File: src/rtl/spi_register_bridge.sv
// SPI mode-0 slave turning 24-bit host frames into a one-cycle register-write strobe for the synth core.
// Latency: strobe plus Number/Value land SYNC_STAGES+1 i_Clock edges after the 24th SCK rise is first sampled.
// Backpressure: none; the core accepts every strobe, and the SCK-to-i_Clock ratio bounds the frame rate.
//
// Ports: i_Clock / i_Reset_n (async, active-low); i_SPI_SCK, i_SPI_CS_n, i_SPI_MOSI oversampled SPI pins;
//        o_SPI_MISO readback data; o_RegisterWriteEnable, o_RegisterNumber[15:0] (SS PPPPPP OOO VVVVV),
//        o_RegisterValue[7:0] to the synth core; o_FrameError pulses when CS_n rises mid-frame.
// Optional feature macro SPI_READBACK_EN: echo the most recent completed frame on MISO while the next frame shifts.
// SYNC_STAGES must be at least 2.
module spi_register_bridge #(
    parameter int SYNC_STAGES = 2
) (
    input  logic        i_Clock,
    input  logic        i_Reset_n,
    input  logic        i_SPI_SCK,
    input  logic        i_SPI_CS_n,
    input  logic        i_SPI_MOSI,
    output logic        o_SPI_MISO,
    output logic        o_RegisterWriteEnable,
    output logic [15:0] o_RegisterNumber,
    output logic [7:0]  o_RegisterValue,
    output logic        o_FrameError
);

    typedef enum logic {
        ST_IDLE  = 1'b0,
        ST_SHIFT = 1'b1
    } state_t;

    // Synchronizer chains; bit [0] samples the pin, bit [SYNC_STAGES-1] is the usable output.
    // CS_n resets to 0 so a frame already running at reset release never produces a CS_n fall.
    logic [SYNC_STAGES-1:0] sck_sync_q, sck_sync_d;
    logic [SYNC_STAGES-1:0] cs_sync_q, cs_sync_d;
    logic [SYNC_STAGES-1:0] mosi_sync_q, mosi_sync_d;
    logic                   sck_prev_q, sck_prev_d;
    logic                   cs_prev_q, cs_prev_d;

    state_t                 state_q, state_d;
    logic [4:0]             bit_cnt_q, bit_cnt_d;
    logic [23:0]            shift_q, shift_d;
    logic                   frame_done_q, frame_done_d;
    logic                   wr_en_q, wr_en_d;
    logic [15:0]            reg_num_q, reg_num_d;
    logic [7:0]             reg_val_q, reg_val_d;
    logic                   frame_err_q, frame_err_d;

    logic                   sck_s, cs_s, mosi_s;
    logic                   sck_rise, cs_rise, cs_fall;

    assign sck_s  = sck_sync_q[SYNC_STAGES-1];
    assign cs_s   = cs_sync_q[SYNC_STAGES-1];
    assign mosi_s = mosi_sync_q[SYNC_STAGES-1];

    assign sck_rise = !sck_prev_q && sck_s;
    assign cs_rise  = !cs_prev_q && cs_s;
    assign cs_fall  = cs_prev_q && !cs_s;

`ifdef SPI_READBACK_EN
    // echo holds the last completed frame; tx is the copy being shifted out on MISO.
    logic [23:0] echo_q, echo_d;
    logic [23:0] tx_q, tx_d;
    logic        miso_q, miso_d;
    logic        sck_fall;

    assign sck_fall   = sck_prev_q && !sck_s;
    assign o_SPI_MISO = miso_q;
`else
    assign o_SPI_MISO = 1'b0;
`endif

    assign o_RegisterWriteEnable = wr_en_q;
    assign o_RegisterNumber      = reg_num_q;
    assign o_RegisterValue       = reg_val_q;
    assign o_FrameError          = frame_err_q;

    always_comb begin
        sck_sync_d   = {sck_sync_q[SYNC_STAGES-2:0], i_SPI_SCK};
        cs_sync_d    = {cs_sync_q[SYNC_STAGES-2:0], i_SPI_CS_n};
        mosi_sync_d  = {mosi_sync_q[SYNC_STAGES-2:0], i_SPI_MOSI};
        sck_prev_d   = sck_s;
        cs_prev_d    = cs_s;

        state_d      = state_q;
        bit_cnt_d    = bit_cnt_q;
        shift_d      = shift_q;
        frame_done_d = 1'b0;
        frame_err_d  = 1'b0;
        reg_num_d    = reg_num_q;
        reg_val_d    = reg_val_q;

        // The completed frame is published one cycle after its last bit shifts in,
        // which is what gives the SYNC_STAGES+1 edge latency to the core.
        wr_en_d = frame_done_q;
        if (frame_done_q) begin
            reg_num_d = shift_q[23:8];
            reg_val_d = shift_q[7:0];
        end

`ifdef SPI_READBACK_EN
        echo_d = echo_q;
        tx_d   = tx_q;
        miso_d = miso_q;
        if (frame_done_q) begin
            echo_d = shift_q;
        end
`endif

        case (state_q)
            ST_IDLE: begin
                bit_cnt_d = 5'd0;
`ifdef SPI_READBACK_EN
                miso_d = 1'b0;
`endif
                if (cs_fall) begin
                    state_d = ST_SHIFT;
`ifdef SPI_READBACK_EN
                    tx_d   = echo_q;
                    miso_d = echo_q[23];
`endif
                end
            end
            ST_SHIFT: begin
                // CS_n rise outranks a coincident SCK rise: that last edge is dropped.
                if (cs_rise) begin
                    state_d   = ST_IDLE;
                    bit_cnt_d = 5'd0;
                    if (bit_cnt_q != 5'd0) begin
                        frame_err_d = 1'b1;
                    end
`ifdef SPI_READBACK_EN
                    miso_d = 1'b0;
`endif
                end else begin
                    if (sck_rise) begin
                        shift_d = {shift_q[22:0], mosi_s};
                        if (bit_cnt_q == 5'd23) begin
                            bit_cnt_d    = 5'd0;
                            frame_done_d = 1'b1;
                        end else begin
                            bit_cnt_d = bit_cnt_q + 5'd1;
                        end
                    end
`ifdef SPI_READBACK_EN
                    // A fall with the counter at 0 follows the 24th rise: the echo register
                    // already holds that frame, so restart the readback from its MSB.
                    if (sck_fall) begin
                        if (bit_cnt_q == 5'd0) begin
                            tx_d   = echo_q;
                            miso_d = echo_q[23];
                        end else begin
                            tx_d   = {tx_q[22:0], 1'b0};
                            miso_d = tx_q[22];
                        end
                    end
`endif
                end
            end
            default: begin
                state_d   = ST_IDLE;
                bit_cnt_d = 5'd0;
            end
        endcase
    end

    always_ff @(posedge i_Clock or negedge i_Reset_n) begin
        if (!i_Reset_n) begin
            sck_sync_q   <= '0;
            cs_sync_q    <= '0;
            mosi_sync_q  <= '0;
            sck_prev_q   <= 1'b0;
            cs_prev_q    <= 1'b0;
            state_q      <= ST_IDLE;
            bit_cnt_q    <= 5'd0;
            shift_q      <= 24'h000000;
            frame_done_q <= 1'b0;
            wr_en_q      <= 1'b0;
            reg_num_q    <= 16'h0000;
            reg_val_q    <= 8'h00;
            frame_err_q  <= 1'b0;
`ifdef SPI_READBACK_EN
            echo_q       <= 24'h000000;
            tx_q         <= 24'h000000;
            miso_q       <= 1'b0;
`endif
        end else begin
            sck_sync_q   <= sck_sync_d;
            cs_sync_q    <= cs_sync_d;
            mosi_sync_q  <= mosi_sync_d;
            sck_prev_q   <= sck_prev_d;
            cs_prev_q    <= cs_prev_d;
            state_q      <= state_d;
            bit_cnt_q    <= bit_cnt_d;
            shift_q      <= shift_d;
            frame_done_q <= frame_done_d;
            wr_en_q      <= wr_en_d;
            reg_num_q    <= reg_num_d;
            reg_val_q    <= reg_val_d;
            frame_err_q  <= frame_err_d;
`ifdef SPI_READBACK_EN
            echo_q       <= echo_d;
            tx_q         <= tx_d;
            miso_q       <= miso_d;
`endif
        end
    end

endmodule

File: config.mk
export PLATFORM = asap7
export DESIGN_NAME = spi_register_bridge
export DESIGN_NICKNAME = d
export VERILOG_FILES = /design/src/rtl/spi_register_bridge.sv
export SDC_FILE = /design/constraint.sdc
export NUM_CORES = 1
export LEC_CHECK = 0
export BUFFER_PORTS_ARGS = -buffer_cell BUFx4_ASAP7_75t_R
export CORE_UTILIZATION = 45
export CORNER = TC
export DETAILED_ROUTE_END_ITERATION = 7
export PLACE_DENSITY_LB_ADDON = 0.25
export SLEW_MARGIN = 15
export SYNTH_ARGS = -nofsm -noshare
export SYNTH_HDL_FRONTEND = slang
export SYNTH_SLANG_ARGS = --single-unit
File: constraint.sdc
# times in ps, capacitances in fF
create_clock -name i_Clock -period 485 [get_ports i_Clock]
set_input_delay 97 -clock i_Clock [delete_from_list [all_inputs] [get_ports i_Clock]]
set_output_delay 97 -clock i_Clock [all_outputs]
set_load 0.5 [all_outputs]
==> impl_metrics.tcl, run 1 <==
set metrics [dict create \
    status "finished, final reports clean" \
    fin_ws_ps 218 \
    cp.required_ps 388 \
    whs_path_depth 1 \
    dp_hpwl_um 364 \
    vdd_ir_drop_max_v 0.00163 \
    clockBufferDepth 2 \
    netlist_instances 256 \
    cts_max_level 3 \
    synth_ff_type "DFFASRHQNx1" \
    cp-start-kind "flip-flop" \
    initial_core_util_pct 46.5 \
    yosys-top-cells-area "DFFASRHQNx1 62%, OA21x2 12%, INVx1 6.3%, NAND2x1 5.5%, AO21x1 4.8%" \
    finalSetupViolations 0 \
    wl_per_cell_um 1.31 \
    yosysMostFrequentCell "DFFASRHQNx1" \
    ant_nets 0 \
    synthTopCellsByCount "65 x DFFASRHQNx1, 57 x INVx1, 45 x OA21x2" \
    fill_cells 464 \
    cts_tree "done" \
    p_per_area_nw_per_um2 7190 \
    hp-class "input port to flip-flop" \
    yosysSeqAreaShare_pct 61.8 \
    cts_root_buffer "BUFx2" \
    r2r_cells 4 \
    routed_wl_um 556 \
    placed_cell_area_sq_um 46.7 \
    clkTransAtPathRegs_ps 34 \
    syn-cell-area_sq_um 39.9 \
    fin_crit_sh_pct 55.0 \
    slew_headroom_pct 50.7 \
    grtUsageTotal_pct 5.53 \
    p_leak_nw 34.9 \
    r2r-start "sck_sync_q[1]" \
    slew_violations 0 \
    post-cts-setup-buffers 0 \
    crit_arrival_ps 170 \
    design_area_sq_um 48.7 \
    finalClockSkew_ps 5.51 \
    hold_viol_final 0 \
    vias 2371 \
    die_area_sq_um 130 \
    async_flop_share_pct 100 \
    synthDistinctLibCells 24 \
    io_buffers 30 \
    clk_latency_ps 62 \
    die_y_um 11.4 \
    grt-ovfl-total 0 \
    tns_ps 0 \
    stdcell_count 424 \
    grt_pass1_wl_um 949 \
    end_kind "output pin" \
    pin_count 32 \
    synth.avg_cell_area_sq_um 0.156 \
    cts_resized 0 \
    synth_top_area_cell "DFFASRHQNx1" \
    drc 0 \
    die_w_um 11.4 \
    dp_slack_ps 171 \
    syn_to_final_growth_pct 22.1 \
    critPathMaxFanout 2 \
    critical_path_class "flip-flop to output pin" \
    grt_pass1_vias 2165 \
    first_pass_iters 2 \
    cts_buffers 9 \
    hold_end "sck_sync_q[0]" \
    final_nets 356 \
    placedCellCount 406 \
    diodes 0 \
    worstMarginPinSlew_ps 158 \
    rrSetupSlack_ps 242 \
    r2r-end "shift_q[11]" \
    totalPowerFinal_mw 0.350 \
    drt_iter0_markers 76 \
    ys_seq_elements 65 \
    clkSinkCount 65 \
    core.rowCount 34 \
    fin_crit_ps 267 \
    gp_congestion 0.533 \
    drive_gt1_share_pct 28.4 \
    yosys_warnings 1 \
    drv_cap 0 \
    core_area_sq_um 85.8 \
    rsz0062_at_grt "no" \
    synth_top_area_share_pct 61.8 \
    hold_start "i_SPI_SCK" \
    fmax_mhz 3750 \
    postCtsHoldBufs 0 \
    post_drt_via_cell_ratio 5.59 \
    grt_max_degree 66 \
]
## registers in the layout, indices dropped and copies added (netlist names)
register	cells
cs_prev_q	1
o_FrameError	1
sck_prev_q	1
mosi_sync_q	2
state_q	1
shift_q	24
frame_done_q	1
o_RegisterNumber	16
o_RegisterValue	8
cs_sync_q	2
sck_sync_q	2
o_RegisterWriteEnable	1
bit_cnt_q	5
## worst max-delay path, stage by stage (launching register included)
cell and delay, ps:
DFFASRHQNx1 70, INVx1 14, BUFx4 24
## cells in the final DEF (no fill, tap or decap), drive strengths merged
cell       count
TIELO          1
NOR3           1
AND2           3
AND3           7
DFFASRHQN     65
BUF           46
AND4           2
OR3            1
TIEHI         65
OR4            1
INV           62
NAND2         26
AOI21          4
AO21          22
OAI21          2
OA21          45
XOR2           1
AO32           2
## cells by family after synthesis
| group | share of synthesized area (%) |
|---|---|
| compound gates | 18.7 |
| xor+xnor | 0.402 |
| buf+inv | 9.29 |
| flops | 61.8 |
| other cells | 0.219 |
| simple gates | 9.58 |
## worst max-delay path by stage
| stage | depth (start not counted) | endpoint | startpoint | slack [ps] |
|---|---|---|---|---|
| CTS | 4 | shift_q[6] | cs_sync_q[1] | 165 |
| floorplan | 5 | shift_q[10] | cs_sync_q[1] | 286 |
| global route | 2 | o_RegisterNumber[12] | o_RegisterNumber[12] | 207 |
| global placement | 4 | shift_q[10] | cs_sync_q[1] | 176 |
| finish | 2 | o_RegisterNumber[14] | o_RegisterNumber[14] | 218 |
| detailed placement | 4 | shift_q[11] | cs_sync_q[1] | 171 |
## metrics by stage
stage               hold WS (ps)  utilization (%)
floorplan                   46.6                -
global placement            46.7             54.5
detailed placement          47.0             54.5
CTS                         35.6             56.4
global route                30.9             56.7
finish                      37.7             56.7
## power by group
group	switching [mW]	internal, mW	leakage, nW
clock network	0.0562	0.0520	1.96
registers	0.00947	0.152	10.8
logic	0.0415	0.0387	22.2
## final cells by class
class	instances	area (sq um)	area share (%)
flip-flops and latches	65	24.6	50.6
multi-input cells	117	11.4	23.5
repair buffers	33	3.44	7.07
tie cells	66	2.89	5.93
inverters	59	2.62	5.39
well taps	68	1.98	4.08
clock buffers	13	1.41	2.91
clock inverters	3	0.233	0.479
## routing by layer
layer	vias to the layer above	global-route usage (%)	share of wire, %	routed length, um
M1	915	-	-	-
M2	1321	12.5	39	217
M3	102	10.6	50	280
M4	33	1.71	6.8	38
M5	0	2.52	3.4	19
M6	0	0	0	0
M7	-	0	0	0
Note: power is estimated with default switching activity, not from simulation.
==> run 2, diff against run 1 <==
--- a/config.mk
+++ b/config.mk
@@ -5,6 +5,7 @@
 export SDC_FILE = /design/constraint.sdc
 export NUM_CORES = 1
 export LEC_CHECK = 0
+export ABC_AREA = 1
 export BUFFER_PORTS_ARGS = -buffer_cell BUFx4_ASAP7_75t_R
 export CORE_UTILIZATION = 45
 export CORNER = TC
==> constraint.sdc (replaced) <==
# times in ps, capacitances in fF
create_clock -name i_Clock -period 233 [get_ports i_Clock]
set_input_delay 46.6 -clock i_Clock [delete_from_list [all_inputs] [get_ports i_Clock]]
set_output_delay 46.6 -clock i_Clock [all_outputs]
set_load 0.5 [all_outputs]
==> run 2 against run 1 <==
Die area increased by 2.2%. Via count shrank 2.6%. Global-route usage is 0.18 points higher. Sequential share of layout area decreased by 1.5 points. Final area is 3.1% higher.
==> impl_metrics.tcl, run 2 <==
set metrics [dict create \
    status "finished, final reports clean" \
    fmax_mhz 4680 \
    synth.avg_cell_area_sq_um 0.161 \
    critPathMaxFanout 4 \
    synth_compound_area_share_pct 15.3 \
    fin_crit_sh_pct 91.8 \
    yosysMostFrequentCell "DFFASRHQNx1" \
    die_y_um 11.5 \
    crit_arrival_ps 256 \
    regArea_sq_um 24.6 \
    vdd_ir_drop_max_v 0.00260 \
    placedCellCount 416 \
    power.share.clock_pct 39.0 \
    synth_top_area_cell "DFFASRHQNx1" \
    fin_crit_ps 214 \
    cts_resized 0 \
    p_sw_mw 0.161 \
    totalPowerFinal_mw 0.485 \
    grt-ovfl-total 0 \
    grt_pass1_vias 2271 \
    slew_violations 0 \
    io_buffers 30 \
    die_area_sq_um 133 \
    cts_buffers 9 \
    netlist_instances 254 \
    syn_to_final_growth_pct 22.6 \
    final_util_pct 55.8 \
    hold_viol_final 0 \
    drc 0 \
    cp-start-kind "flip-flop" \
    fill_cells 478 \
    cts_max_level 3 \
    synth_fa_ha_area_share_pct 0 \
    grtUsageTotal_pct 5.70 \
    syn-cell-area_sq_um 40.9 \
    design_area_sq_um 50.1 \
    cp.required_ps 276 \
    yosys-top-cells-area "DFFASRHQNx1 60%, OAI21x1 7.7%, NOR2x1 6.2%, AO21x1 5.8%, INVx1 5.0%" \
    drive_gt1_share_pct 18.5 \
    end_kind "flip-flop" \
    die_w_um 11.5 \
    yosys_warnings 1 \
    critical_path_class "flip-flop to flip-flop" \
    placed_cell_area_sq_um 48.7 \
    stdcell_count 432 \
    finalSetupViolations 0 \
    hp-class "input port to flip-flop" \
    p_comb_share_pct 12.6 \
    seq_power_share_pct 48.4 \
    dp_hpwl_um 393 \
    synth_ff_type "DFFASRHQNx1" \
    cts_tree "done" \
    grt_max_degree 66 \
    dp_slack_ps 20.4 \
    p_per_area_nw_per_um2 9660 \
    wl_per_cell_um 1.29 \
    sw_frac_of_total_pct 33.3 \
    post_drt_via_cell_ratio 5.35 \
    rsz0062_at_grt "no" \
    clockBufferDepth 2 \
    vias 2310 \
    largest_register_ff_count 24 \
    synthTopCellsByCount "65 x DFFASRHQNx1, 47 x INVx1, 29 x NOR2x1" \
    synthDistinctLibCells 25 \
    clkSinkCount 65 \
    synth_top_area_share_pct 60.2 \
    final_nets 365 \
    synth-simple-area-share_pct 15.4 \
    drt_iter0_markers 27 \
    clkTransAtPathRegs_ps 28 \
    diodes 0 \
    slew_headroom_pct 51.1 \
    final_cell_mix "65 x DFFASRHQNx1, 65 x TIEHIx1, 47 x INVx1" \
    largest-register "shift_q" \
    ys_seq_elements 65 \
    synthXorXnorAreaFrac_pct 0.784 \
    fin_ws_ps 19.2 \
    core_area_sq_um 89.8 \
    pin_count 32 \
    cts_root_buffer "BUFx2" \
    tns_ps 0 \
    yosysSeqAreaShare_pct 60.2 \
    p_int_mw 0.323 \
    ant_nets 0 \
    initial_core_util_pct 45.6 \
    whs_ps 7.79 \
    finalClockSkew_ps 5.55 \
    core.rowCount 35 \
    multiInputGateArea_sq_um 12.9 \
    grt_pass1_wl_um 989 \
    p_leak_nw 35.2 \
    clk_latency_ps 61 \
    async_flop_share_pct 100 \
    drv_cap 0 \
    gp_congestion 0.508 \
    first_pass_iters 3 \
    synth_comb_area_leader "simple AND/OR/NAND/NOR gates" \
    routed_wl_um 558 \
    worstMarginPinSlew_ps 157 \
]
## run 2: cell types whose count changed in the layout (fill, tap and decap cells not counted), sizes merged, moves of 5 or more
| cell | change |
|---|---|
| AND3 | -6 |
| AO21 | +5 |
| BUF | +8 |
| INV | -12 |
| NOR2 | +30 |
| OA21 | -45 |
| OAI21 | +25 |
## run 2: what timing repair did
item                                    in CTS  in global routing
hold buffers                                 3                  0
setup buffers                                0                  0
endpoints found under the setup margin       0                  0
hold endpoints to repair                     3                  0
## run 2: final timing paths
| kind | from | endpoint | slack (ps) | cells past startpoint |
|---|---|---|---|---|
| worst max-delay path | cs_sync_q[1] | bit_cnt_q[4] | 19 | 6 |
| worst min-delay path | i_SPI_MOSI | mosi_sync_q[0] | 8 | 2 |
| worst max register to register | cs_sync_q[1] | bit_cnt_q[4] | 19 | 6 |
| worst min register to register | sck_sync_q[0] | sck_sync_q[1] | 45 | 1 |
| max in group asynchronous | i_Reset_n | sck_sync_q[0] | 179 | 1 |
| min in group asynchronous | i_Reset_n | o_RegisterWriteEnable | 9 | 1 |
## run 2: power by group through the flow
stage / Combinational (mW) / Sequential, mW / Clock [mW]
floorplan: 0.0475 / 0.240 / 0
global placement: 0.0598 / 0.242 / 0
detailed placement: 0.0603 / 0.242 / 0
CTS: 0.0615 / 0.235 / 0.192
global route: 0.0656 / 0.236 / 0.201
finish: 0.0613 / 0.234 / 0.189
## run 2: cells by family after synthesis
logic type	count (synthesis)
AO/OA/AOI/OAI	60
XOR/XNOR	2
buffers and inverters	60
flip-flops	65
other	2
AND/OR/NAND/NOR	65
## run 2: area by class of cell
| cell class | count | share of cell area [%] |
|---|---|---|
| Sequential cell | 65 | 49.1 |
| Multi-Input combinational cell | 127 | 25.7 |
| Timing Repair Buffer | 41 | 8.29 |
| Tie cell | 66 | 5.76 |
| Inverter | 50 | 4.51 |
| Tap cell | 70 | 4.07 |
| Clock buffer | 13 | 2.50 |
## run 2: routing by layer
layer | track usage [%] | wire length (um) | vias up
M5 | 2.57 | 19 | 0
M7 | 0 | 0 | -
M3 | 11.2 | 281 | 74
M4 | 1.64 | 26 | 22
M1 | - | - | 913
M6 | 0 | 0 | 0
M2 | 12.7 | 231 | 1301
## run 2: critical path: stages, from the launching register on
cell	delay (ps)
DFFASRHQNx1	84
INVx4	15
AOI21x1	16
BUFx3	27
NAND2x1	27
AOI21x1	16
NOR2x1	12
==> run 3, diff against run 2 <==
--- a/config.mk
+++ b/config.mk
@@ -7,7 +7,7 @@
 export LEC_CHECK = 0
 export ABC_AREA = 1
 export BUFFER_PORTS_ARGS = -buffer_cell BUFx4_ASAP7_75t_R
-export CORE_UTILIZATION = 45
+export CORE_UTILIZATION = 40
 export CORNER = TC
 export DETAILED_ROUTE_END_ITERATION = 7
 export PLACE_DENSITY_LB_ADDON = 0.25
==> constraint.sdc (replaced) <==
# times in ps, capacitances in fF
create_clock -name i_Clock -period 200 [get_ports i_Clock]
set_input_delay 40 -clock i_Clock [delete_from_list [all_inputs] [get_ports i_Clock]]
set_output_delay 40 -clock i_Clock [all_outputs]
set_load 0.5 [all_outputs]
==> run 3 against run 2 <==
The run now ends with negative setup slack unresolved. Setup slack lost 31 ps. Non-clock buffer count is 49 higher. Routed wire length rose by 14%. Final area up 13%. Power grew 29%. Core utilization rose by 0.68 points. Cell count is 13% higher. Hold slack improved by 7.5 ps. Clock-buffer cell count grew 2. Combinational power grew 52%. Clock skew is 0.33 ps higher. Via count increased by 9.7%. Critical path type unchanged.
==> impl_metrics.tcl, run 3 (synthesized netlist as in run 2, its figures left out) <==
set metrics [dict create \
    fin_crit_sh_pct 106 \
    pin_count 32 \
    design_area_sq_um 56.7 \
    cp-start-kind "flip-flop" \
    clkSinkCount 65 \
    p_sw_mw 0.207 \
    wl_per_cell_um 1.30 \
    post_drt_via_cell_ratio 5.19 \
    p_per_area_nw_per_um2 11000 \
    drive_gt1_share_pct 33.1 \
    ant_nets 0 \
    first_pass_iters 3 \
    status "finished with violations" \
    largest-register "shift_q" \
    grt_max_degree 42 \
    whs_path_depth 3 \
    fill_cells 533 \
    power.share.clock_pct 41.4 \
    hp-class "input port to flip-flop" \
    fin_ws_ps -12.1 \
    r2r-start "cs_sync_q[1]" \
    grt_pass1_wl_um 1050 \
    io_buffers 30 \
    slew_headroom_pct 73.7 \
    drt_iter0_markers 48 \
    clkTransAtPathRegs_ps 31 \
    cts_max_level 3 \
    critPathMaxFanout 6 \
    routed_wl_um 634 \
    r2r-end "shift_q[5]" \
    placed_cell_area_sq_um 50.2 \
    fmax_mhz 4720 \
    cts_buffers 9 \
    m4WireLength_um 32 \
    die_w_um 12.1 \
    core_area_sq_um 100 \
    drc 0 \
    finalClockSkew_ps 5.89 \
    final_nets 414 \
    wl_m3_um 328 \
    largest_register_ff_count 24 \
    violations "negative setup slack" \
    vias 2534 \
    clockBufferDepth 2 \
    end_kind "flip-flop" \
    p_int_mw 0.417 \
    final_util_pct 56.5 \
    syn_to_final_growth_pct 38.6 \
    worstMarginPinSlew_ps 84.2 \
    hold_viol_final 0 \
    diodes 0 \
    critical_path_class "flip-flop to flip-flop" \
    die_y_um 12.1 \
    p_comb_share_pct 15.0 \
    fin_crit_ps 212 \
    rsz0062_at_grt "yes" \
    finalSetupViolations 26 \
    crit_arrival_ps 253 \
    grt-ovfl-total 0 \
    p_leak_nw 47.1 \
    final_cell_mix "65 x DFFASRHQNx1, 65 x TIEHIx1, 44 x INVx1" \
    dp_hpwl_um 438 \
    seq_power_share_pct 43.6 \
    core.rowCount 37 \
    sw_frac_of_total_pct 33.2 \
    grtUsageTotal_pct 5.54 \
    hold_start "i_SPI_MOSI" \
    hold_end "mosi_sync_q[0]" \
    initial_core_util_pct 40.8 \
    totalPowerFinal_mw 0.623 \
    vdd_ir_drop_max_v 0.00323 \
    r2r_cells 7 \
    die_area_sq_um 147 \
    drv_cap 0 \
    wl_m2_um 252 \
    cts_root_buffer "BUFx2" \
    clk_latency_ps 62 \
    cp.required_ps 241 \
    slew_violations 0 \
    grt_pass1_vias 2406 \
    cts_tree "done" \
    whs_ps 15.3 \
    rrSetupSlack_ps -12 \
    gp_congestion 0.498 \
]
==> run 3: worst max-delay path by stage <==
stage | from | to | slack [ps]
global route | cs_sync_q[1] | shift_q[11] | -18
floorplan | cs_sync_q[1] | shift_q[17] | -23
detailed placement | cs_sync_q[1] | shift_q[4] | -11
global placement | cs_sync_q[1] | shift_q[4] | -7
CTS | cs_sync_q[1] | shift_q[8] | -9
finish | cs_sync_q[1] | shift_q[5] | -12
==> run 3: final cells by class <==
type                       instances  area [sq um]  share of cell area, %
tap                               74          2.16                   3.81
clock buffer                      15          1.53                   2.70
multi-input combinational        127          13.8                   24.3
clock inverter                     1        0.0729                  0.129
sequential                        65          24.6                   43.5
inverter                          50          2.30                   4.06
tie                               66          2.89                   5.09
timing repair buffer              90          9.33                   16.5
==> run 3: timing repair <==
item                       CTS  global route
setup endpoints to repair   46            53
hold endpoints to repair    33            14
hold buffers                 7             1
pin swaps                    3             5
cloned                       1             2
resized for setup           29            27
setup buffers               20             9
==> run 3: per-stage QoR <==
stage	TNS [ps]	worst slack, ps	cells
after detailed placement	-112	-10.9	432
after floorplan	-377	-22.6	318
after global placement	-72.9	-7.28	432
after global routing	-536	-17.9	488
final	-158	-12.1	488
after CTS	-102	-9.12	476
==> run 3: layer usage <==
layer	share of wire, %	GRT usage [%]	up-vias
M1	-	-	1014
M2	40	12.1	1419
M3	52	11.1	73
M4	5.0	1.84	28
M5	3.0	2.21	0
M6	0	0	0
M7	0	0	-
==> run 3: power by group through the flow <==
stage	sequential (mW)	combinational (mW)	clock, mW
5_1_grt	0.273	0.0989	0.273
2_1_floorplan	0.279	0.0570	0
4_1_cts	0.272	0.0838	0.262
3_3_place_gp	0.281	0.0780	0
6_report	0.272	0.0933	0.258
3_5_place_dp	0.281	0.0790	0
==> run 3: worst max-delay path: stages (launching register included) <==
cell         delay, ps
DFFASRHQNx1         66
BUFx3               27
INVx4                8
AOI21x1             15
NAND2x2             27
BUFx6f              28
NAND2x1             12
OAI21x1              8
